Note: the PDK is modified. The flow below ran on ASAP7 with modified .lib files, in which the cells' delays, pin capacitances and power were randomly rescaled. The results are therefore not those of the original ASAP7. The other PDK files (.lef, .gds, wire RC) are unchanged.

<file path="config.mk">
export PLATFORM = asap7
export DESIGN_NAME = ram_dump_reader
export DESIGN_NICKNAME = d
export VERILOG_FILES = /design/src/rtl/ram_dump_reader.sv
export SDC_FILE = /design/constraint.sdc
export NUM_CORES = 1
export LEC_CHECK = 0
export CAP_MARGIN = 20
export CORE_MARGIN = 1
export CORE_UTILIZATION = 60
export CORNER = WC
export CTS_CLUSTER_DIAMETER = 5
export DETAILED_ROUTE_END_ITERATION = 12
export DONT_BUFFER_PORTS = 1
export MAX_ROUTING_LAYER = M5
export PLACE_DENSITY = 0.86
export SYNTH_ARGS = -nofsm -noshare
export SYNTH_HDL_FRONTEND = slang
export SYNTH_SLANG_ARGS = --single-unit
export WC_NLDM_LIB_FILES = /design/modified/asap7sc7p5t_AO_RVT_SS_nldm_211120.lib /design/modified/asap7sc7p5t_INVBUF_RVT_SS_nldm_220122.lib /design/modified/asap7sc7p5t_OA_RVT_SS_nldm_211120.lib /design/modified/asap7sc7p5t_SIMPLE_RVT_SS_nldm_211120.lib /design/modified/asap7sc7p5t_SEQ_RVT_SS_nldm_220123.lib
</file>
<file path="constraint.sdc">
# times in ps, capacitances in fF
create_clock -name clk -period 660 [get_ports clk]
set_input_delay 66 -clock clk [delete_from_list [all_inputs] [get_ports clk]]
set_output_delay 66 -clock clk [all_outputs]
set_load 5 [all_outputs]
</file>
<file path="src/rtl/ram_dump_reader.sv">
// Streams a word-aligned range of the byte-addressed data RAM out as big-endian 32-bit words.
// Each word carries its byte address over a valid/ready handshake.
module ram_dump_reader #(
  parameter int unsigned ADDR_W = 9,
  parameter int unsigned CNT_W  = 8
) (
  input  logic              clk,
  input  logic              reset,
  input  logic              start,
  input  logic [ADDR_W-1:0] base_addr,
  input  logic [CNT_W-1:0]  word_count,
  output logic              busy,
  output logic              done,
  output logic              err,
  output logic              mem_rd,
  output logic [ADDR_W-1:0] mem_addr,
  input  logic [7:0]        mem_rdata,
  output logic              word_valid,
  input  logic              word_ready,
  output logic [31:0]       word_data,
  output logic [ADDR_W-1:0] word_addr
);

  typedef enum logic [1:0] {StIdle, StRead, StOut, StDone} state_e;

  localparam int unsigned SumW = ADDR_W + CNT_W + 2;

  state_e            state_q, state_d;
  logic [ADDR_W-1:0] cur_q, cur_d;
  logic [CNT_W-1:0]  rem_q, rem_d;
  logic [2:0]        k_q, k_d;
  logic [31:0]       data_q, data_d;
  logic [ADDR_W-1:0] mem_addr_q, mem_addr_d;
  logic              err_q, err_d;

  logic [SumW-1:0]   end_addr;
  logic              req_bad;
  logic              rd_active;
  logic [ADDR_W-1:0] rd_addr;

  // Wide enough that base + 4*count never wraps; ending exactly at the top is legal.
  assign end_addr  = SumW'(base_addr) + (SumW'(word_count) << 2);
  assign req_bad   = (base_addr[1:0] != 2'b00) || (end_addr > (SumW'(1) << ADDR_W));
  assign rd_active = (state_q == StRead) && (k_q < 3'd4);
  assign rd_addr   = cur_q + ADDR_W'(k_q);

  always_ff @(posedge clk or negedge reset) begin
    if (!reset) begin
      state_q <= StIdle;
    end else begin
      state_q <= state_d;
    end
  end

  always_comb begin
    state_d = state_q;
    case (state_q)
      StIdle: begin
        if (start && !req_bad) begin
          state_d = (word_count == '0) ? StDone : StRead;
        end
      end
      StRead: begin
        if (k_q == 3'd4) state_d = StOut;
      end
      StOut: begin
        if (word_ready) state_d = (rem_q == CNT_W'(1)) ? StDone : StRead;
      end
      StDone:  state_d = StIdle;
      default: state_d = StIdle;
    endcase
  end

  always_comb begin
    busy       = (state_q != StIdle);
    done       = (state_q == StDone);
    err        = err_q;
    mem_rd     = rd_active;
    mem_addr   = rd_active ? rd_addr : mem_addr_q;
    word_valid = (state_q == StOut);
    word_data  = data_q;
    word_addr  = cur_q;
  end

  always_comb begin
    cur_d      = cur_q;
    rem_d      = rem_q;
    k_d        = k_q;
    data_d     = data_q;
    mem_addr_d = mem_addr_q;
    err_d      = 1'b0;
    case (state_q)
      StIdle: begin
        if (start) begin
          if (req_bad) begin
            err_d = 1'b1;
          end else begin
            cur_d = base_addr;
            rem_d = word_count;
            k_d   = 3'd0;
          end
        end
      end
      StRead: begin
        k_d = (k_q == 3'd4) ? 3'd0 : k_q + 3'd1;
        if (rd_active) mem_addr_d = rd_addr;
        // RAM data lags the strobe by one cycle, so lane k-1 lands while k is issued.
        case (k_q)
          3'd1:    data_d[31:24] = mem_rdata;
          3'd2:    data_d[23:16] = mem_rdata;
          3'd3:    data_d[15:8]  = mem_rdata;
          3'd4:    data_d[7:0]   = mem_rdata;
          default: ;
        endcase
      end
      StOut: begin
        if (word_ready) begin
          rem_d = rem_q - CNT_W'(1);
          cur_d = cur_q + ADDR_W'(4);
          k_d   = 3'd0;
        end
      end
      default: ;
    endcase
  end

  always_ff @(posedge clk or negedge reset) begin
    if (!reset) begin
      cur_q      <= '0;
      rem_q      <= '0;
      k_q        <= '0;
      data_q     <= '0;
      mem_addr_q <= '0;
      err_q      <= 1'b0;
    end else begin
      cur_q      <= cur_d;
      rem_q      <= rem_d;
      k_q        <= k_d;
      data_q     <= data_d;
      mem_addr_q <= mem_addr_d;
      err_q      <= err_d;
    end
  end

endmodule

</file>
<file path="asap7_excerpts/config.mk">
# Some lines of asap7/config.mk
# A value set with ?= is a default, which the design's own settings replace.
export DONT_USE_CELLS          = *x1p*_ASAP7* *xp*_ASAP7*
export DONT_USE_CELLS          += SDF* ICG*
export PLACE_DENSITY ?= 0.60
export MIN_ROUTING_LAYER       ?= M2
export MIN_CLK_ROUTING_LAYER   ?= M4
export MAX_ROUTING_LAYER       ?= M7
</file>
<file path="asap7_excerpts/tech.lef">
# Some lines of asap7/lef/asap7_tech_1x_201209.lef
LAYER M1
  TYPE ROUTING ;
  DIRECTION VERTICAL ;
  PITCH 0.036 ;
  WIDTH 0.018 ;
END M1
LAYER M2
  TYPE ROUTING ;
  DIRECTION HORIZONTAL ;
  WIDTH 0.018 ;
  PITCH 0.045 0.036 ;
END M2
LAYER M3
  TYPE ROUTING ;
  DIRECTION VERTICAL ;
  PITCH 0.036 ;
  WIDTH 0.018 ;
END M3
LAYER M4
  TYPE ROUTING ;
  DIRECTION HORIZONTAL ;
  PITCH 0.048 ;
  WIDTH 0.024 ;
END M4
LAYER M5
  TYPE ROUTING ;
  DIRECTION VERTICAL ;
  PITCH 0.048 ;
  WIDTH 0.024 ;
END M5
LAYER M6
  TYPE ROUTING ;
  DIRECTION HORIZONTAL ;
  PITCH 0.064 ;
  WIDTH 0.032 ;
END M6
LAYER M7
  TYPE ROUTING ;
  DIRECTION VERTICAL ;
  PITCH 0.064 ;
  WIDTH 0.032 ;
  TYPE ROUTING ;
  DIRECTION VERTICAL ;
END M7
# Some lines of asap7/lef/asap7sc7p5t_28_R_1x_220121a.lef
SITE asap7sc7p5t
  CLASS CORE ;
  SIZE 0.054 BY 0.270 ;
END asap7sc7p5t
</file>
<file path="asap7_excerpts/setRC.tcl">
# Some lines of asap7/setRC.tcl
# Resistance in kohm and capacitance in fF, per um of wire. Final timing uses extracted values instead.
set_layer_rc -layer M2 -resistance 4.62311E-02 -capacitance 1.84542E-01
set_layer_rc -layer M3 -resistance 3.63251E-02 -capacitance 1.53955E-01
set_layer_rc -layer M4 -resistance 2.03083E-02 -capacitance 1.89434E-01
set_layer_rc -layer M5 -resistance 1.93005E-02 -capacitance 1.71593E-01
set_layer_rc -layer M6 -resistance 1.18619E-02 -capacitance 1.76146E-01
set_layer_rc -layer M7 -resistance 1.25311E-02 -capacitance 1.47030E-01
set_wire_rc -signal -resistance 3.23151E-02 -capacitance 1.73323E-01
set_wire_rc -clock -resistance 5.13971E-02 -capacitance 1.44549E-01
</file>
<file path="asap7_excerpts/modified/cells.lib">
/* Modified .lib (not the original ASAP7 values) */
/* Excerpt of the modified library that the flow read. It holds, for a selection of cell families,
   the type with the most instances after synthesis of the first run. It also covers part of the
   worst setup path after synthesis of the first run. Delay tables are given for some arcs of that
   path, cut to the rows and columns near its slews and loads. Of an arc's conditions, only those
   that set its delay on the path are kept. The other tables are samples, cut to their first index
   points. All files have the units and conditions of the first. Everything else is left out. */
/* /design/modified/asap7sc7p5t_AO_RVT_SS_nldm_211120.lib (modified) */
library (asap7sc7p5t_AO_RVT_SS_nldm_211120) {
  delay_model : table_lookup;
  capacitive_load_unit (1,ff);
  leakage_power_unit : "1pW";
  time_unit : "1ps";
  voltage_unit : "1V";
  nom_voltage : 0.63;
  lu_table_template (delay_template_7x7_x1) {
    variable_1 : input_net_transition;
    variable_2 : total_output_net_capacitance;
  }
  power_lut_template (power_template_7x7_x1) {
    variable_1 : input_transition_time;
    variable_2 : total_output_net_capacitance;
  }
  cell (AO21x1_ASAP7_75t_R) {
    area : 0.08748;
    leakage_power () {
      value : 2138.06;
    }
    pin (Y) {
      direction : output;
      function : "(A1 * A2) + (B)";
      timing () {
        related_pin : "A1";
        timing_sense : positive_unate;
        timing_type : combinational;
        cell_fall (delay_template_7x7_x1) {
          index_1 ("10, 20, 40");
          index_2 ("0.72, 1.44");
          values ( \
            "23.2861, 26.7891", \
            "25.4633, 28.9245", \
            "29.9542, 33.437" \
          );
        }
      }
      internal_power () {
        related_pin : "B";
        when : "(!A1 * !A2)";
        rise_power (power_template_7x7_x1) {
          index_1 ("5, 10");
          index_2 ("0.72, 1.44, 2.88");
          values ( \
            "0.113943, 0.117681, 0.120537", \
            "0.110642, 0.114525, 0.117651" \
          );
        }
      }
    }
    pin (A1) {
      direction : input;
      capacitance : 0.452765;
    }
    pin (A2) {
      direction : input;
      capacitance : 0.464862;
    }
    pin (B) {
      direction : input;
      capacitance : 0.465644;
    }
  }
}
/* /design/modified/asap7sc7p5t_INVBUF_RVT_SS_nldm_220122.lib (modified) */
library (asap7sc7p5t_INVBUF_RVT_SS_nldm_211120) {
  lu_table_template (delay_template_7x7_x1) {
    variable_1 : input_net_transition;
    variable_2 : total_output_net_capacitance;
  }
  cell (BUFx2_ASAP7_75t_R) {
    area : 0.0729;
    leakage_power () {
      value : 4148.98;
    }
    pin (Y) {
      direction : output;
      function : "A";
      timing () {
        related_pin : "A";
        timing_sense : positive_unate;
        timing_type : combinational;
        cell_rise (delay_template_7x7_x1) {
          index_1 ("10, 20");
          index_2 ("1.44, 2.88");
          values ( \
            "24.989, 30.0443", \
            "28.4021, 33.4119" \
          );
        }
      }
    }
    pin (A) {
      direction : input;
      capacitance : 0.47611;
    }
  }
  cell (INVx1_ASAP7_75t_R) {
    area : 0.04374;
    leakage_power () {
      value : 1782.04;
    }
    pin (Y) {
      direction : output;
      function : "!A";
      timing () {
        related_pin : "A";
        timing_sense : negative_unate;
        timing_type : combinational;
        cell_rise (delay_template_7x7_x1) {
          index_1 ("5, 10, 20");
          index_2 ("0.72, 1.44");
          values ( \
            "10.0354, 14.7695", \
            "11.8226, 16.5894", \
            "15.3621, 20.2291" \
          );
        }
      }
    }
    pin (A) {
      direction : input;
      capacitance : 0.509314;
    }
  }
}
/* /design/modified/asap7sc7p5t_OA_RVT_SS_nldm_211120.lib (modified) */
library (asap7sc7p5t_OA_RVT_SS_nldm_211120) {
  lu_table_template (delay_template_7x7_x1) {
    variable_1 : input_net_transition;
    variable_2 : total_output_net_capacitance;
  }
  cell (OA211x2_ASAP7_75t_R) {
    area : 0.11664;
    pin (Y) {
      direction : output;
      function : "(A1 * B * C) + (A2 * B * C)";
      timing () {
        related_pin : "C";
        timing_sense : positive_unate;
        timing_type : combinational;
        when : "(A1 * A2 * B)";
        cell_fall (delay_template_7x7_x1) {
          index_1 ("10, 20, 40");
          index_2 ("1.44, 2.88, 5.76");
          values ( \
            "39.8224, 44.2196, 51.1173", \
            "42.1791, 46.5835, 53.4472", \
            "47.375, 51.7548, 58.6502" \
          );
        }
      }
    }
    pin (A1) {
      direction : input;
      capacitance : 0.470619;
    }
    pin (A2) {
      direction : input;
      capacitance : 0.500659;
    }
    pin (B) {
      direction : input;
      capacitance : 0.37954;
    }
    pin (C) {
      direction : input;
      capacitance : 0.390162;
    }
  }
  cell (OA21x2_ASAP7_75t_R) {
    area : 0.10206;
    leakage_power () {
      value : 6264.16;
    }
    pin (Y) {
      direction : output;
      function : "(A1 * B) + (A2 * B)";
    }
    pin (A1) {
      direction : input;
      capacitance : 0.533525;
    }
    pin (A2) {
      direction : input;
      capacitance : 0.564641;
    }
    pin (B) {
      direction : input;
      capacitance : 0.552872;
    }
  }
}
/* /design/modified/asap7sc7p5t_SIMPLE_RVT_SS_nldm_211120.lib (modified) */
library (asap7sc7p5t_SIMPLE_RVT_SS_nldm_211120) {
  lu_table_template (delay_template_7x7_x1) {
    variable_1 : input_net_transition;
    variable_2 : total_output_net_capacitance;
  }
  power_lut_template (power_template_7x7_x1) {
    variable_1 : input_transition_time;
    variable_2 : total_output_net_capacitance;
  }
  cell (AND2x2_ASAP7_75t_R) {
    area : 0.08748;
    pin (Y) {
      direction : output;
      function : "(A * B)";
      timing () {
        related_pin : "A";
        timing_sense : positive_unate;
        timing_type : combinational;
        cell_fall (delay_template_7x7_x1) {
          index_1 ("5, 10");
          index_2 ("1.44, 2.88, 5.76");
          values ( \
            "19.9343, 23.1062, 28.4801", \
            "21.0117, 24.1877, 29.5597" \
          );
        }
      }
    }
    pin (A) {
      direction : input;
      capacitance : 0.434071;
    }
    pin (B) {
      direction : input;
      capacitance : 0.475676;
    }
  }
  cell (AND3x1_ASAP7_75t_R) {
    area : 0.08748;
    leakage_power () {
      value : 2548.18;
    }
    pin (Y) {
      direction : output;
      function : "(A * B * C)";
      internal_power () {
        related_pin : "C";
        rise_power (power_template_7x7_x1) {
          index_1 ("5, 10");
          index_2 ("0.72, 1.44");
          values ( \
            "0.112272, 0.116444", \
            "0.109592, 0.113672" \
          );
        }
      }
    }
    pin (A) {
      direction : input;
      capacitance : 0.532208;
    }
    pin (B) {
      direction : input;
      capacitance : 0.495799;
    }
    pin (C) {
      direction : input;
      capacitance : 0.495033;
    }
  }
  cell (MAJx2_ASAP7_75t_R) {
    area : 0.13122;
    leakage_power () {
      value : 6511.37;
    }
    pin (Y) {
      direction : output;
      function : "(A * B) + (A * C) + (B * C)";
      timing () {
        related_pin : "C";
        timing_sense : positive_unate;
        timing_type : combinational;
        when : "(A * !B)";
        cell_fall (delay_template_7x7_x1) {
          index_1 ("5, 10, 20, 40");
          index_2 ("1.44, 2.88");
          values ( \
            "35.5427, 40.2169", \
            "36.6896, 41.3638", \
            "38.8617, 43.5585", \
            "43.0967, 47.7749" \
          );
        }
      }
      timing () {
        related_pin : "C";
        timing_sense : positive_unate;
        timing_type : combinational;
        when : "(!A * B)";
        cell_fall (delay_template_7x7_x1) {
          index_1 ("5, 10, 20, 40");
          index_2 ("1.44, 2.88");
          values ( \
            "35.1671, 39.8488", \
            "36.6345, 41.3264", \
            "39.1981, 43.8776", \
            "43.7845, 48.4557" \
          );
        }
      }
    }
    pin (A) {
      direction : input;
      capacitance : 0.377998;
    }
    pin (B) {
      direction : input;
      capacitance : 0.711436;
    }
    pin (C) {
      direction : input;
      capacitance : 0.600182;
    }
  }
  cell (NAND2x1_ASAP7_75t_R) {
    area : 0.08748;
    leakage_power () {
      value : 1611.44;
    }
    pin (Y) {
      direction : output;
      function : "(!A) + (!B)";
    }
    pin (A) {
      direction : input;
      capacitance : 0.73067;
    }
    pin (B) {
      direction : input;
      capacitance : 0.730311;
    }
  }
  cell (NAND3x1_ASAP7_75t_R) {
    area : 0.16038;
    pin (Y) {
      direction : output;
      function : "(!A) + (!B) + (!C)";
      timing () {
        related_pin : "B";
        timing_sense : negative_unate;
        timing_type : combinational;
        cell_rise (delay_template_7x7_x1) {
          index_1 ("10, 20, 40, 80");
          index_2 ("0.72, 1.44");
          values ( \
            "13.0422, 16.2538", \
            "15.2824, 18.5498", \
            "20.0259, 23.4759", \
            "27.0839, 31.684" \
          );
        }
      }
    }
    pin (A) {
      direction : input;
      capacitance : 0.952187;
    }
    pin (B) {
      direction : input;
      capacitance : 0.925177;
    }
    pin (C) {
      direction : input;
      capacitance : 0.884231;
    }
  }
  cell (NOR2x1_ASAP7_75t_R) {
    area : 0.08748;
    leakage_power () {
      value : 3110.82;
    }
    pin (Y) {
      direction : output;
      function : "(!A * !B)";
      timing () {
        related_pin : "A";
        timing_sense : negative_unate;
        timing_type : combinational;
        cell_rise (delay_template_7x7_x1) {
          index_1 ("5, 10");
          index_2 ("0.72, 1.44");
          values ( \
            "11.7135, 15.6196", \
            "13.0845, 17.0196" \
          );
        }
      }
    }
    pin (A) {
      direction : input;
      capacitance : 0.949607;
    }
    pin (B) {
      direction : input;
      capacitance : 0.965211;
    }
  }
  cell (OR3x1_ASAP7_75t_R) {
    area : 0.08748;
    leakage_power () {
      value : 1994.89;
    }
    pin (Y) {
      direction : output;
      function : "(A) + (B) + (C)";
      timing () {
        related_pin : "A";
        timing_sense : positive_unate;
        timing_type : combinational;
        cell_rise (delay_template_7x7_x1) {
          index_1 ("5, 10, 20");
          index_2 ("0.72, 1.44");
          values ( \
            "19.6358, 24.6103", \
            "21.4159, 26.4148", \
            "24.9659, 29.9383" \
          );
        }
      }
    }
    pin (A) {
      direction : input;
      capacitance : 0.411884;
    }
    pin (B) {
      direction : input;
      capacitance : 0.383177;
    }
    pin (C) {
      direction : input;
      capacitance : 0.383568;
    }
  }
  cell (TIEHIx1_ASAP7_75t_R) {
    area : 0.04374;
    leakage_power () {
      value : 2.18933;
    }
    pin (H) {
      direction : output;
      function : "1";
    }
  }
  cell (XOR2x2_ASAP7_75t_R) {
    area : 0.16038;
    leakage_power () {
      value : 5167.7;
    }
    pin (Y) {
      direction : output;
      function : "(A * !B) + (!A * B)";
      timing () {
        related_pin : "A";
        timing_sense : positive_unate;
        timing_type : combinational;
        when : "!B";
        cell_rise (delay_template_7x7_x1) {
          index_1 ("5, 10");
          index_2 ("1.44, 2.88, 5.76");
          values ( \
            "30.7768, 36.4654, 46.2668", \
            "32.1338, 37.8103, 47.6048" \
          );
        }
      }
    }
    pin (A) {
      direction : input;
      capacitance : 0.754057;
    }
    pin (B) {
      direction : input;
      capacitance : 0.802029;
    }
  }
}
/* /design/modified/asap7sc7p5t_SEQ_RVT_SS_nldm_220123.lib (modified) */
library (asap7sc7p5t_SEQ_RVT_SS_nldm_220123) {
  lu_table_template (delay_template_7x7) {
    variable_1 : input_net_transition;
    variable_2 : total_output_net_capacitance;
  }
  power_lut_template (passive_power_template_7x1) {
    variable_1 : input_transition_time;
  }
  cell (DFFASRHQNx1_ASAP7_75t_R) {
    area : 0.37908;
    leakage_power () {
      value : 5205.71;
    }
    pin (QN) {
      direction : output;
      function : "IQN";
      timing () {
        related_pin : "CLK";
        timing_sense : non_unate;
        timing_type : rising_edge;
        cell_rise (delay_template_7x7) {
          index_1 ("5, 10");
          index_2 ("0.72, 1.44, 2.88");
          values ( \
            "46.7549, 51.796, 60.1551", \
            "47.8969, 52.9471, 61.3039" \
          );
        }
      }
    }
    pin (CLK) {
      direction : input;
      capacitance : 0.321147;
      internal_power () {
        when : "(!D * !RESETN * !SETN * !QN)";
        rise_power (passive_power_template_7x1) {
          index_1 ("5, 10, 20");
          values ( \
            "0.331138, 0.328686, 0.324801" \
          );
        }
      }
    }
    pin (D) {
      direction : input;
      capacitance : 0.39058;
    }
    pin (RESETN) {
      direction : input;
      capacitance : 0.520979;
    }
    pin (SETN) {
      direction : input;
      capacitance : 0.759543;
    }
    ff (IQN,IQNN) {
      clear : "!SETN";
      clocked_on : "CLK";
      next_state : "!D";
      preset : "!RESETN";
    }
  }
}
</file>
# results with the modified .lib
* Yosys cells after proc, flatten, opt, wreduce, memory -nomap -nowiden
Cells that the tools add are included.
Widths: inputs -> output; s select.
** Storage, ports and cells
- Bits in registers :: 64
- Input bits :: 29
- Logic and storage cells :: 70
** Operators by class
- Add/sub/neg operators :: 5
- Magnitude comparators :: 2
- Eq/ne operators :: 13
- Mux-type cells :: 23
- Reductions and logical operators :: 17
** Operator list (count)
- $mux 9 :: 4
- $mux 8 :: 3
- $pmux 9 s2 :: 1
- $pmux 8 s2 :: 1
- $mux 3 :: 4
- $add 9x10->11 :: 1
- $gt 11x10->1 const B :: 1
- $mux 2 :: 5
- $add 9x3->9 :: 1
- $add 9x3->9 const B :: 1
- $pmux 3 s3 :: 1
- $eq 8x1->1 const B :: 1
- $logic_not 8->1 :: 1
- $pmux 2 s4 :: 1
- $reduce_and 2->1 :: 4
- $reduce_and 4->1 :: 2
- $sub 8x1->8 const B :: 1
- $eq 3x2->1 const B :: 2
- $ne 2x2->1 const B :: 3
- $reduce_bool 2->1 :: 3
- $eq 2x2->1 const B :: 2
- $ne 2x1->1 const B :: 2
- $add 3x1->3 const B :: 1
- $eq 3x1->1 const B :: 1
- 10 further kinds :: 13

* Longest topological paths before layout
Gate-level depths: netlist of the first run.
- Depth in word-level cells :: 7
- Mapped depth :: 14

* Least setup slack after synthesis of the first run
OpenSTA, ideal clock, no wires.
- Path kind :: in2reg
- From :: in word_count[0]
- To :: reg rem_q[2]
- Library setup time :: 20.3 ps
- Arrival :: 522.4 ps
- Data required time :: 639.7 ps
- Path slack :: 117.2 ps
- Cell stages on the path :: 14
- Path buffers :: 2
- Cells stage by stage :: AND2x2 > MAJx2 > MAJx2 > MAJx2 > MAJx2 > MAJx2 > FAx1 > OA211x2 > OA211x2 > AO21x1 > BUFx3 > NAND3x1 > AO32x1 > BUFx2
** Between the ends
- Longest elaborated chain between the ends :: 5
** Ends and longest elaborated chain
- from (decl) :: RTL line 11 : input logic [CNT_W-1:0] word_count,
- $add 9x10->11 :: RTL line 42 : assign end_addr = SumW'(base_addr) + (SumW'(word_count) << 2);
- $gt 11x10->1 :: RTL line 43 : assign req_bad = (base_addr[1:0] != 2'b00) || (end_addr > (SumW'(1) << ADDR_W));
- $logic_or 1x1->1 :: RTL line 43
- $ne 2x2->1 (no source line)
- $reduce_and 4->1 (no source line)
- to (signal assigned) :: RTL line 137 : rem_q <= rem_d;
- to (decl) :: RTL line 30 : logic [CNT_W-1:0] rem_q, rem_d;
Every way passes these cells.
A chain may end at the register's enable or synchronous reset.

* Worst setup path in the final report of the first run
- From :: reg state_q[1]
- To :: out mem_addr[8]
** Between the ends
- Longest elaborated chain between the ends :: 3
** Ends and longest elaborated chain
- from (decl) :: RTL line 28 : state_e state_q, state_d;
- from (signal assigned) :: RTL line 49 : state_q <= StIdle;
- from (signal assigned) :: RTL line 51 : state_q <= state_d;
- $eq 2x1->1 :: RTL line 44 : assign rd_active = (state_q == StRead) && (k_q < 3'd4);
- $logic_and 1x1->1 :: RTL line 44
- named net mem_rd :: RTL line 15 : output logic mem_rd,
- $mux 9
- to (decl) :: RTL line 16 : output logic [ADDR_W-1:0] mem_addr,
The timed path passes the listed nets, and every way through them passes these cells.

* Cells and area after synthesis of the first run, for the excerpt's cell types
** Instances and area
- DFFASRHQNx1 :: count 64, total area 24.261 µm²
- INVx1 :: count 57, total area 2.493 µm²
- AO21x1 :: count 42, total area 3.674 µm²
- AND3x1 :: count 34, total area 2.974 µm²
- NAND2x1 :: count 31, total area 2.712 µm²
- OA21x2 :: count 29, total area 2.960 µm²
- BUFx2 :: count 14, total area 1.021 µm²
- NOR2x1 :: count 11, total area 0.962 µm²
- OR3x1 :: count 11, total area 0.962 µm²
- OA211x2 :: count 10, total area 1.166 µm²
- XOR2x2 :: count 7, total area 1.123 µm²
- AND2x2 :: count 7, total area 0.612 µm²
- MAJx2 :: count 5, total area 0.656 µm²
- NAND3x1 :: count 3, total area 0.481 µm²
- TIEHIx1 :: count 1, total area 0.044 µm²
- other types (25) :: count 71, total area 9.433 µm²
- total :: count 397, total area 55.535 µm²

* Slew, load and delay along the worst setup path after synthesis of the first run
OpenSTA, ideal clock, no wires.
** Launch
- Path kind :: in2reg
- Arrival at the input port :: 66.0 ps
** Arc by arc
- AND2x2 :: timing arc A to Y, edge in and out fall to fall, input slew 0.0 ps, output load 1.13 fF, arc delay 18.2 ps, output arrival 84.2 ps
- MAJx2 :: timing arc C to Y, edge in and out fall to fall, input slew 9.4 ps, output load 0.60 fF, arc delay 33.8 ps, output arrival 118.0 ps
- MAJx2 :: timing arc C to Y, edge in and out fall to fall, input slew 12.8 ps, output load 0.60 fF, arc delay 34.6 ps, output arrival 152.6 ps
- MAJx2 :: timing arc C to Y, edge in and out fall to fall, input slew 12.8 ps, output load 0.60 fF, arc delay 34.6 ps, output arrival 187.2 ps
- MAJx2 :: timing arc C to Y, edge in and out fall to fall, input slew 12.8 ps, output load 0.60 fF, arc delay 34.6 ps, output arrival 221.8 ps
- MAJx2 :: timing arc C to Y, edge in and out fall to fall, input slew 12.8 ps, output load 0.95 fF, arc delay 35.7 ps, output arrival 257.6 ps
- FAx1 :: timing arc CI to CON, edge in and out fall to rise, input slew 14.3 ps, output load 1.72 fF, arc delay 37.5 ps, output arrival 295.1 ps
- FAx1 :: timing arc CON to SN, edge in and out rise to fall, input slew 69.3 ps, output load 0.38 fF, arc delay 22.5 ps, output arrival 317.7 ps
- OA211x2 :: timing arc C to Y, edge in and out fall to fall, input slew 26.3 ps, output load 0.38 fF, arc delay 40.6 ps, output arrival 358.2 ps
- OA211x2 :: timing arc C to Y, edge in and out fall to fall, input slew 13.4 ps, output load 0.79 fF, arc delay 38.6 ps, output arrival 396.9 ps
- AO21x1 :: timing arc A1 to Y, edge in and out fall to fall, input slew 14.8 ps, output load 1.03 fF, arc delay 25.8 ps, output arrival 422.7 ps
- BUFx3 :: timing arc A to Y, edge in and out fall to fall, input slew 13.7 ps, output load 6.40 fF, arc delay 36.0 ps, output arrival 458.7 ps
- NAND3x1 :: timing arc B to Y, edge in and out fall to rise, input slew 27.0 ps, output load 0.37 fF, arc delay 15.3 ps, output arrival 474.0 ps
- AO32x1 :: timing arc B1 to Y, edge in and out rise to rise, input slew 16.3 ps, output load 0.48 fF, arc delay 25.8 ps, output arrival 499.9 ps
- BUFx2 :: timing arc A to Y, edge in and out rise to rise, input slew 13.7 ps, output load 0.39 fF, arc delay 22.6 ps, output arrival 522.4 ps
** At the end point
- Arrival :: 522.4 ps
- Data required time :: 639.7 ps
- Path slack :: 117.2 ps

# results with the modified .lib
==> run metrics, run 1 <==
setup slack after layout 40.32 ps; Final ANT Viol Nets 0; Worst Path Buf+Inv 3; CP Class flop to primary output; PD cells 11560 nW/um^2; Clock Latency Late Sink 85 ps; number of synthesized register bits 64; final hold viol count 0; status complete, no violations; hold endpoint rem_q[3]$_DFFE_PN0P_; Placed Cells 510; die area 135.0 sq um; die width 11.62 um; Worst Path Required 594 ps; IO Port Bufs 0; total length of routed wires 1.066 mm; Total Routing Usage GR 12.83%; fillers 446; Gate Count Post-Synth 397; area grow syn2layout 9.793%; clock sinks 64; share of cells above drive strength 1 23.69%; gr ovfl total 0; ANT cells 0; Worst Hold Path Cells 3; CP arrival 554 ps; Reg2Reg Setup Slack 151 ps; Max Clk Rate 1.614 GHz; pre-CTS setup slack 70.83 ps; largest net degree at the start of global routing 65; TritonCTS clock tree built; global-route wire length before repair 1.716 mm; measured slew at the worst slew-check pin 229.9 ps; VDD IR-drop max 4.004 mV; CP Cell Sequence INVx3 -> OR3x1 -> BUFx3 -> INVx1 -> NOR2x1 -> AO21x1; Compound-Gate Fraction of Synth Area 22.11%; clock-pin slew on the worst setup and hold paths 39 ps; largest family of logic cells by synthesized area compound AO/OA/AOI/OAI gates; chip height 11.62 um; Synth async-reset ratio 100.0%; Syn Area/Cell 0.1399 sq um; 1st-iter DRT viols 153; max-cap violations 0; total CTS buffers 9; most common cell in the netlist DFFASRHQNx1; post-route insts no fill 547; CTS max path bufs 2; sequential share of the synthesized area 43.69%; setup TNS 0 ps; worst r2r src state_q[1]$_DFFE_PN0P_; Simple-Gate Fraction of Synth Area 18.80%; adder-cell share of the synthesized area 2.284%; Pwr Total 705.1 uW; min-delay src word_count[3]; nets 504; CTS root buf BUFx2; # setup viols final 0; synthesized area 55.54 sq um; reg2reg end word_data[26]$_DFFE_PN0P_; Avg WL per Cell 1.949 um; H-tree levels 3; static leakage 858.7 nW; Yosys Warn Count 1; core box area 90.32 sq um; slowest library cell on the worst path INVx1; IO Pins 84; Synth top area share 43.69%; drt pass-1 iters 3; Hold Path Class input pin to flop; Starting Density 61.48%; DRC errors left 0; Slew Limit Fails 0; Area contributors post-synth DFFASRHQNx1, AO21x1, AND3x1; Clock Skew 7.974 ps; HPWL Detailed 795 um; type of origin of the critical path flop; crit-path leading delay family buffers and inverters; Vias 3889; ys flop type DFFASRHQNx1; GP Congestion 0.6128; post-synthesis xor/xnor area fraction 3.807%; fin crit period 619.7 ps; Synth cell types 40; fin util 67.51%; DR vias/cell 7.110; unrepaired setup endpoints after global routing no; Rows 35; setup repair bufs after CTS 0; crit end category primary output; Final Cycle Share 93.89%; synth cell count leaders DFFASRHQNx1, INVx1, AO21x1, AND3x1, NAND2x1; Slowest Stage Delay on Critical Path 115 ps; worst reg2reg path depth 7; number of global-route vias before repair 3512; area leader, netlist DFFASRHQNx1; crit-path max FO 17; Max-slew headroom 28.14%
## logic make-up (layout without fill, tap and decap cells)
group                      count (synthesis)  after routing
xor gates and xnor gates                  13             13
buffers and inverters                     83            100
AOI/OAI and AO/OA                        115            115
other                                      1             64
and+or+nand+nor                          113            113
adders and majority gates                  8              8
DFF                                       64             64
## area by class of cell
| type | instances | area (sq um) | area share (%) |
|---|---|---|---|
| Multi-Input combinational cell | 249 | 26.10 | 42.80 |
| Tie cell | 64 | 2.799 | 4.591 |
| Clock inverter | 5 | 0.3499 | 0.5739 |
| Timing Repair Buffer | 25 | 1.983 | 3.252 |
| Inverter | 59 | 2.624 | 4.304 |
| Sequential cell | 64 | 24.26 | 39.79 |
| Tap cell | 70 | 2.041 | 3.348 |
| Clock buffer | 11 | 0.8165 | 1.339 |
## state kept, by name, summed over array words and instances, names as in the netlist
register and count:
state_q 2, err 1, word_data 32, k_q 3, rem_q 8, word_addr 9
mem_addr_q 9
## through the flow
stage / hold WS [ps] / cell area, sq um
detailed placement: 49.86 / 58.17
global placement: 50.12 / 58.17
finish: 7.641 / 60.97
floorplan: 48.49 / 58.29
global route: 0.4645 / 60.97
CTS: 1.061 / 60.46
## worst reg2reg max path: cells and delay by family (launching register included)
family	cells	stage delay, ps
and+or+nand+nor	2	81
DFF	1	107
buffers and inverters	4	285
AOI/OAI and AO/OA	1	16
## worst max path at each step
stage / cells after the start / end / startpoint / slack, ps
final: 6 / mem_addr[8] / state_q[1]$_DFFE_PN0P_ / 40
after floorplan: 14 / rem_q[2]$_DFFE_PN0P_ / word_count[0] / 117
after CTS: 9 / mem_addr[8] / word_addr[1]$_DFFE_PN0P_ / 42
after global placement: 13 / k_q[1]$_DFFE_PN0P_ / word_count[0] / 83
after detailed placement: 13 / k_q[1]$_DFFE_PN0P_ / word_count[0] / 71
after global routing: 6 / mem_addr[8] / state_q[1]$_DFFE_PN0P_ / 18
## routing by layer
metal  wire length, um  vias up  GRT usage, %  part of all wire, %
M7                   0        -             -                    0
M6                   0        0             -                    0
M5                  43        0         3.398                  4.0
M4                 165       57         4.109                   15
M3                 508      350         19.04                   48
M2                 349     2073         22.01                   33
M1                   -     1409             -                    -
## placed cells by master, fill, tap and decap left out, drive strengths merged
cell type	n
DFFASRHQN	64
TIEHI	64
INV	64
AO21	42
BUF	36
AND3	34
NAND2	33
OA21	29
AOI21	13
NOR2	11
OR3	11
OA211	10
XOR2	7
AND2	7
OAI21	6
AND4	6
XNOR2	6
MAJ	5
OAI22	4
OR2	3
OR5	3
NAND3	3
FA	3
AOI211	2
OA22	2
AO32	2
AOI22	2
AO211	1
AO22	1
AND5	1
AO221	1
OR4	1
## where the power goes
part | switching (mW) | internal, mW
sequential | 0.0412 | 0.252
combinational | 0.199 | 0.164
clock | 0.0263 | 0.0220
## what timing repair did
action | in CTS | in global routing
setup endpoints to repair | 0 | 0
hold endpoints to repair | 101 | 15
hold buffers | 14 | 7
Note: power is estimated with default switching activity, not from simulation.
==> run 2: changes to the inputs <==
--- a/constraint.sdc
+++ b/constraint.sdc
@@ -4,2 +4,2 @@
 set_output_delay 66 -clock clk [all_outputs]
-set_load 5 [all_outputs]
+set_load 1 [all_outputs]
# results with the modified .lib
==> run metrics, run 2 (same netlist as run 1, synthesis figures left out) <==
Total Routing Usage GR 12.84%; TritonCTS clock tree built; Slew Limit Fails 0; most frequent cells in the layout DFFASRHQNx1, TIEHIx1, INVx1; area grow syn2layout 9.320%; crit-path max FO 23; Avg WL per Cell 1.983 um; max-cap violations 0; sequential power share 45.9%; drt pass-1 iters 5; DRC errors left 0; status complete, no violations; clock-pin slew on the worst setup and hold paths 41 ps; Max-slew headroom 25.86%; share of cells above drive strength 1 23.04%; top routing layer used M5; final hold viol count 0; # setup viols final 0; H-tree levels 3; 1st-iter DRT viols 123; Starting Density 61.48%; nets 500; WL M4 152 um; CTS root buf BUFx2; number of global-route vias before repair 3527; fin crit period 603.6 ps; die area 135.0 sq um; Worst Path Buf+Inv 3; static leakage 850.5 nW; total CTS buffers 9; gr ovfl total 0; CP arrival 538 ps; M3 wire len 528 um; Slowest Stage Delay on Critical Path 119 ps; crit end category primary output; largest net degree at the start of global routing 65; Clock Latency Late Sink 83 ps; core box area 90.32 sq um; DR vias/cell 7.053; setup TNS 0 ps; Final ANT Viol Nets 0; Clock Skew 7.665 ps; Placed Cells 509; total length of routed wires 1.077 mm; global-route wire length before repair 1.727 mm; M2 Routed Length 353 um; Int Power 438.0 uW; measured slew at the worst slew-check pin 237.2 ps; Hold Path Class input pin to flop; CP Class flop to primary output; VDD IR-drop max 3.461 mV; Worst Path Required 594 ps; IO Pins 84; Vias 3830; ANT cells 0; switching pwr 194.1 uW; Final Cycle Share 91.46%; clock sinks 64; unrepaired setup endpoints after global routing no; PD cells 10430 nW/um^2; Sw Ratio 30.67%; clock power share 8.0%; IO Port Bufs 0; CP Cell Sequence INVx3 -> OR3x1 -> BUFx3 -> INVx1 -> NOR2x1 -> AO21x1; die width 11.62 um; HPWL Detailed 803.1 um; crit-path leading delay family buffers and inverters; post-route insts no fill 543; type of origin of the critical path flop; GP Congestion 0.6165; CTS max path bufs 2; logic gate share of total power 46.1%; slowest library cell on the worst path INVx1; Rows 35; Max Clk Rate 1.657 GHz; max reg flops 32; chip height 11.62 um
run 2: cell types whose count changed in the layout (fill, tap and decap cells not counted), sizes merged:
cell / delta
BUF: -3
INV: -1
run 2: stage by stage:
stage                     power [mW]  utilization, %  hold slack [ps]  instance area [sq um]  setup WS [ps]
after global routing          0.6539           67.22           0.5108                  60.71          29.28
after detailed placement      0.5819           64.31            49.83                  58.09          72.19
final                         0.6330           67.22            6.922                  60.71          56.39
after floorplan               0.5750               -            48.49                  58.29          117.2
after CTS                     0.6330           66.89            2.448                  60.42          55.53
after global placement        0.5764           64.31            50.11                  58.09          83.39
run 2: power by group through the flow:
stage | clock [mW] | sequential, mW | combinational [mW]
finish | 0.0506 | 0.290 | 0.292
global route | 0.0542 | 0.293 | 0.306
CTS | 0.0510 | 0.290 | 0.292
detailed placement | 0 | 0.294 | 0.288
global placement | 0 | 0.293 | 0.283
floorplan | 0 | 0.281 | 0.294
run 2: final timing paths:
check / from / to / slack [ps] / cells after the start
worst max-delay path: state_q[1]$_DFFE_PN0P_ / mem_addr[7] / 56 / 6
worst min-delay path: base_addr[4] / word_addr[4]$_DFFE_PN0P_ / 7 / 2
worst max register to register: state_q[1]$_DFFE_PN0P_ / mem_addr_q[4]$_DFFE_PN0P_ / 192 / 6
worst min register to register: mem_addr_q[2]$_DFFE_PN0P_ / mem_addr_q[2]$_DFFE_PN0P_ / 51 / 1
max in group asynchronous: reset / word_addr[3]$_DFFE_PN0P_ / 595 / 2
min in group asynchronous: reset / word_data[19]$_DFFE_PN0P_ / 20 / 2
run 2: layer usage:
metal | global-route usage, % | up-vias
M6 | - | 0
M5 | 3.306 | 0
M3 | 19.45 | 336
M2 | 22.28 | 2038
M1 | - | 1401
M4 | 3.429 | 55
M7 | - | -
run 2: timing repair:
item	CTS	global route
endpoints found under the setup margin	0	0
hold buffers	14	4
endpoints found under the hold margin	101	8
setup buffers	0	0
run 2: cell type report:
type                            count  area, sq um
Sequential cell                    64        24.26
Fill cell                         451        29.61
Timing Repair Buffer               21        1.677
Multi-Input combinational cell    249        26.10
Tie cell                           64        2.799
Clock buffer                       12       0.9185
Clock inverter                      4       0.2916
Tap cell                           70        2.041
Inverter                           59        2.624
==> run 3: changes to the inputs <==
- clock period: 660 -> 573 ps (I/O delays scaled with it)
# results with the modified .lib
==> run metrics, run 3 (same netlist as run 1, synthesis figures left out) <==
crit-path leading delay family simple AND/OR/NAND/NOR gates; design area 63.03 sq um; switching pwr 230.6 uW; setup TNS 0 ps; dpl cell area 58.58 sq um; clock sinks 64; Worst Path Buf+Inv 1; Max Clk Rate 1.836 GHz; max reg flops 32; crit end category primary output; Hold Path Class input pin to asynchronous set/reset pin; Starting Density 61.48%; CP arrival 487 ps; core box area 90.32 sq um; unrepaired setup endpoints after global routing no; sequential power share 44.0%; Rows 35; max-cap violations 0; Slowest Stage Delay on Critical Path 77 ps; Avg WL per Cell 1.918 um; area grow syn2layout 13.49%; GP Congestion 0.6105; Vias 3936; CP Class flop to primary output; total length of routed wires 1.097 mm; M2 Routed Length 344 um; clock-pin slew on the worst setup and hold paths 45 ps; 1st-iter DRT viols 128; IO Pins 84; largest net degree at the start of global routing 65; ANT cells 0; Worst Path Required 516 ps; Clock Latency Late Sink 85 ps; static leakage 930.1 nW; drt pass-1 iters 4; Final ANT Viol Nets 0; M3 wire len 551 um; VDD IR-drop max 3.752 mV; number of global-route vias before repair 3606; DR vias/cell 6.881; status complete, no violations; # setup viols final 0; IO Port Bufs 0; die width 11.62 um; Max-slew headroom 41.28%; most frequent cells in the layout DFFASRHQNx1, TIEHIx1, INVx1; Slew Limit Fails 0; nets 529; Sw Ratio 30.78%; logic gate share of total power 48.7%; final hold viol count 0; fin crit period 544.7 ps; Clock Skew 7.255 ps; CTS max path bufs 2; CP Cell Sequence NOR2x1 -> FAx1 -> INVx1 -> FAx1 -> OR3x1 -> OR3x1 -> OR2x2 -> XNOR2x1 -> AO21x1; gr ovfl total 0; Total Routing Usage GR 13.07%; TritonCTS clock tree built; Final Cycle Share 95.05%; worst hold-check slack 7.433 ps; CTS root buf BUFx2; PD cells 11890 nW/um^2; slowest library cell on the worst path DFFASRHQNx1; share of cells above drive strength 1 27.89%; WL M4 161 um; measured slew at the worst slew-check pin 187.9 ps; type of origin of the critical path flop; HPWL Detailed 827 um; Int Power 517.7 uW; H-tree levels 3; global-route wire length before repair 1.765 mm; clock power share 7.3%; crit-path max FO 5; chip height 11.62 um; total CTS buffers 9; DRC errors left 0; die area 135.0 sq um
==> run 3: cell count changes in the layout (fill, tap and decap cells not counted) <==
cell,delta
INVx1,-2
BUFx3,+7
INVx5,+1
INVx2,+4
BUFx2,+18
BUFx6f,+1
==> run 3: worst register-to-register path, stage delays in order (launching register included) <==
cell	delay, ps
DFFASRHQNx1	77
NOR2x1	22
FAx1	21
INVx1	19
FAx1	35
OR3x1	68
OR3x1	59
OR2x2	43
XNOR2x1	20
AO21x1	23
==> run 3: path summary, 6_finish.rpt <==
path / to / from / depth (start not counted) / slack [ps]
hold reg to reg: mem_addr_q[2]$_DFFE_PN0P_ / mem_addr_q[2]$_DFFE_PN0P_ / 1 / 51
max in group asynchronous: word_addr[3]$_DFFE_PN0P_ / reset / 2 / 521
setup / recovery: mem_addr[8] / k_q[0]$_DFFE_PN0P_ / 9 / 28
min in group clk: word_addr[8]$_DFFE_PN0P_ / base_addr[8] / 4 / 9
setup reg to reg: mem_addr_q[8]$_DFFE_PN0P_ / k_q[0]$_DFFE_PN0P_ / 9 / 167
hold / removal: word_data[19]$_DFFE_PN0P_ / reset / 2 / 7
==> run 3: cell type report <==
| cell class | instances | area, sq um |
|---|---|---|
| tie cells | 64 | 2.799 |
| flip-flops and latches | 64 | 24.26 |
| clock inverters | 7 | 0.5103 |
| clock buffers | 9 | 0.6561 |
| fillers | 426 | 27.29 |
| multi-input cells | 249 | 26.10 |
| well taps | 70 | 2.041 |
| repair buffers | 50 | 4.010 |
| inverters | 59 | 2.654 |
==> run 3: power by group through the flow <==
stage | Clock, mW | Sequential, mW | Combinational, mW
final | 0.0546 | 0.330 | 0.365
after detailed placement | 0 | 0.335 | 0.344
after global placement | 0 | 0.334 | 0.338
after global routing | 0.0588 | 0.333 | 0.383
after CTS | 0.0550 | 0.330 | 0.354
after floorplan | 0 | 0.324 | 0.338
==> run 3: through the flow <==
step	util (%)	worst slack [ps]	total power [mW]	std cells
CTS	68.54	9.873	0.7394	558
global route	69.78	5.986	0.7749	572
detailed placement	64.86	5.315	0.6798	514
floorplan	-	38.91	0.6622	460
finish	69.78	28.35	0.7492	572
global placement	64.86	15.72	0.6721	514
==> run 3: what timing repair did <==
action                                  in CTS  in global routing
hold endpoints to repair                   109                 14
hold buffers                                28                  8
pin swaps                                    0                  1
endpoints found under the setup margin       1                  1
setup buffers                                0                  6
==> run 3: per-layer routing <==
layer	global-route usage, %	part of all wire (%)	up-vias
M2	22.17	31	2084
M6	-	0	0
M1	-	-	1459
M7	-	0	-
M3	20.69	50	336
M5	2.938	3.6	0
M4	3.252	15	57
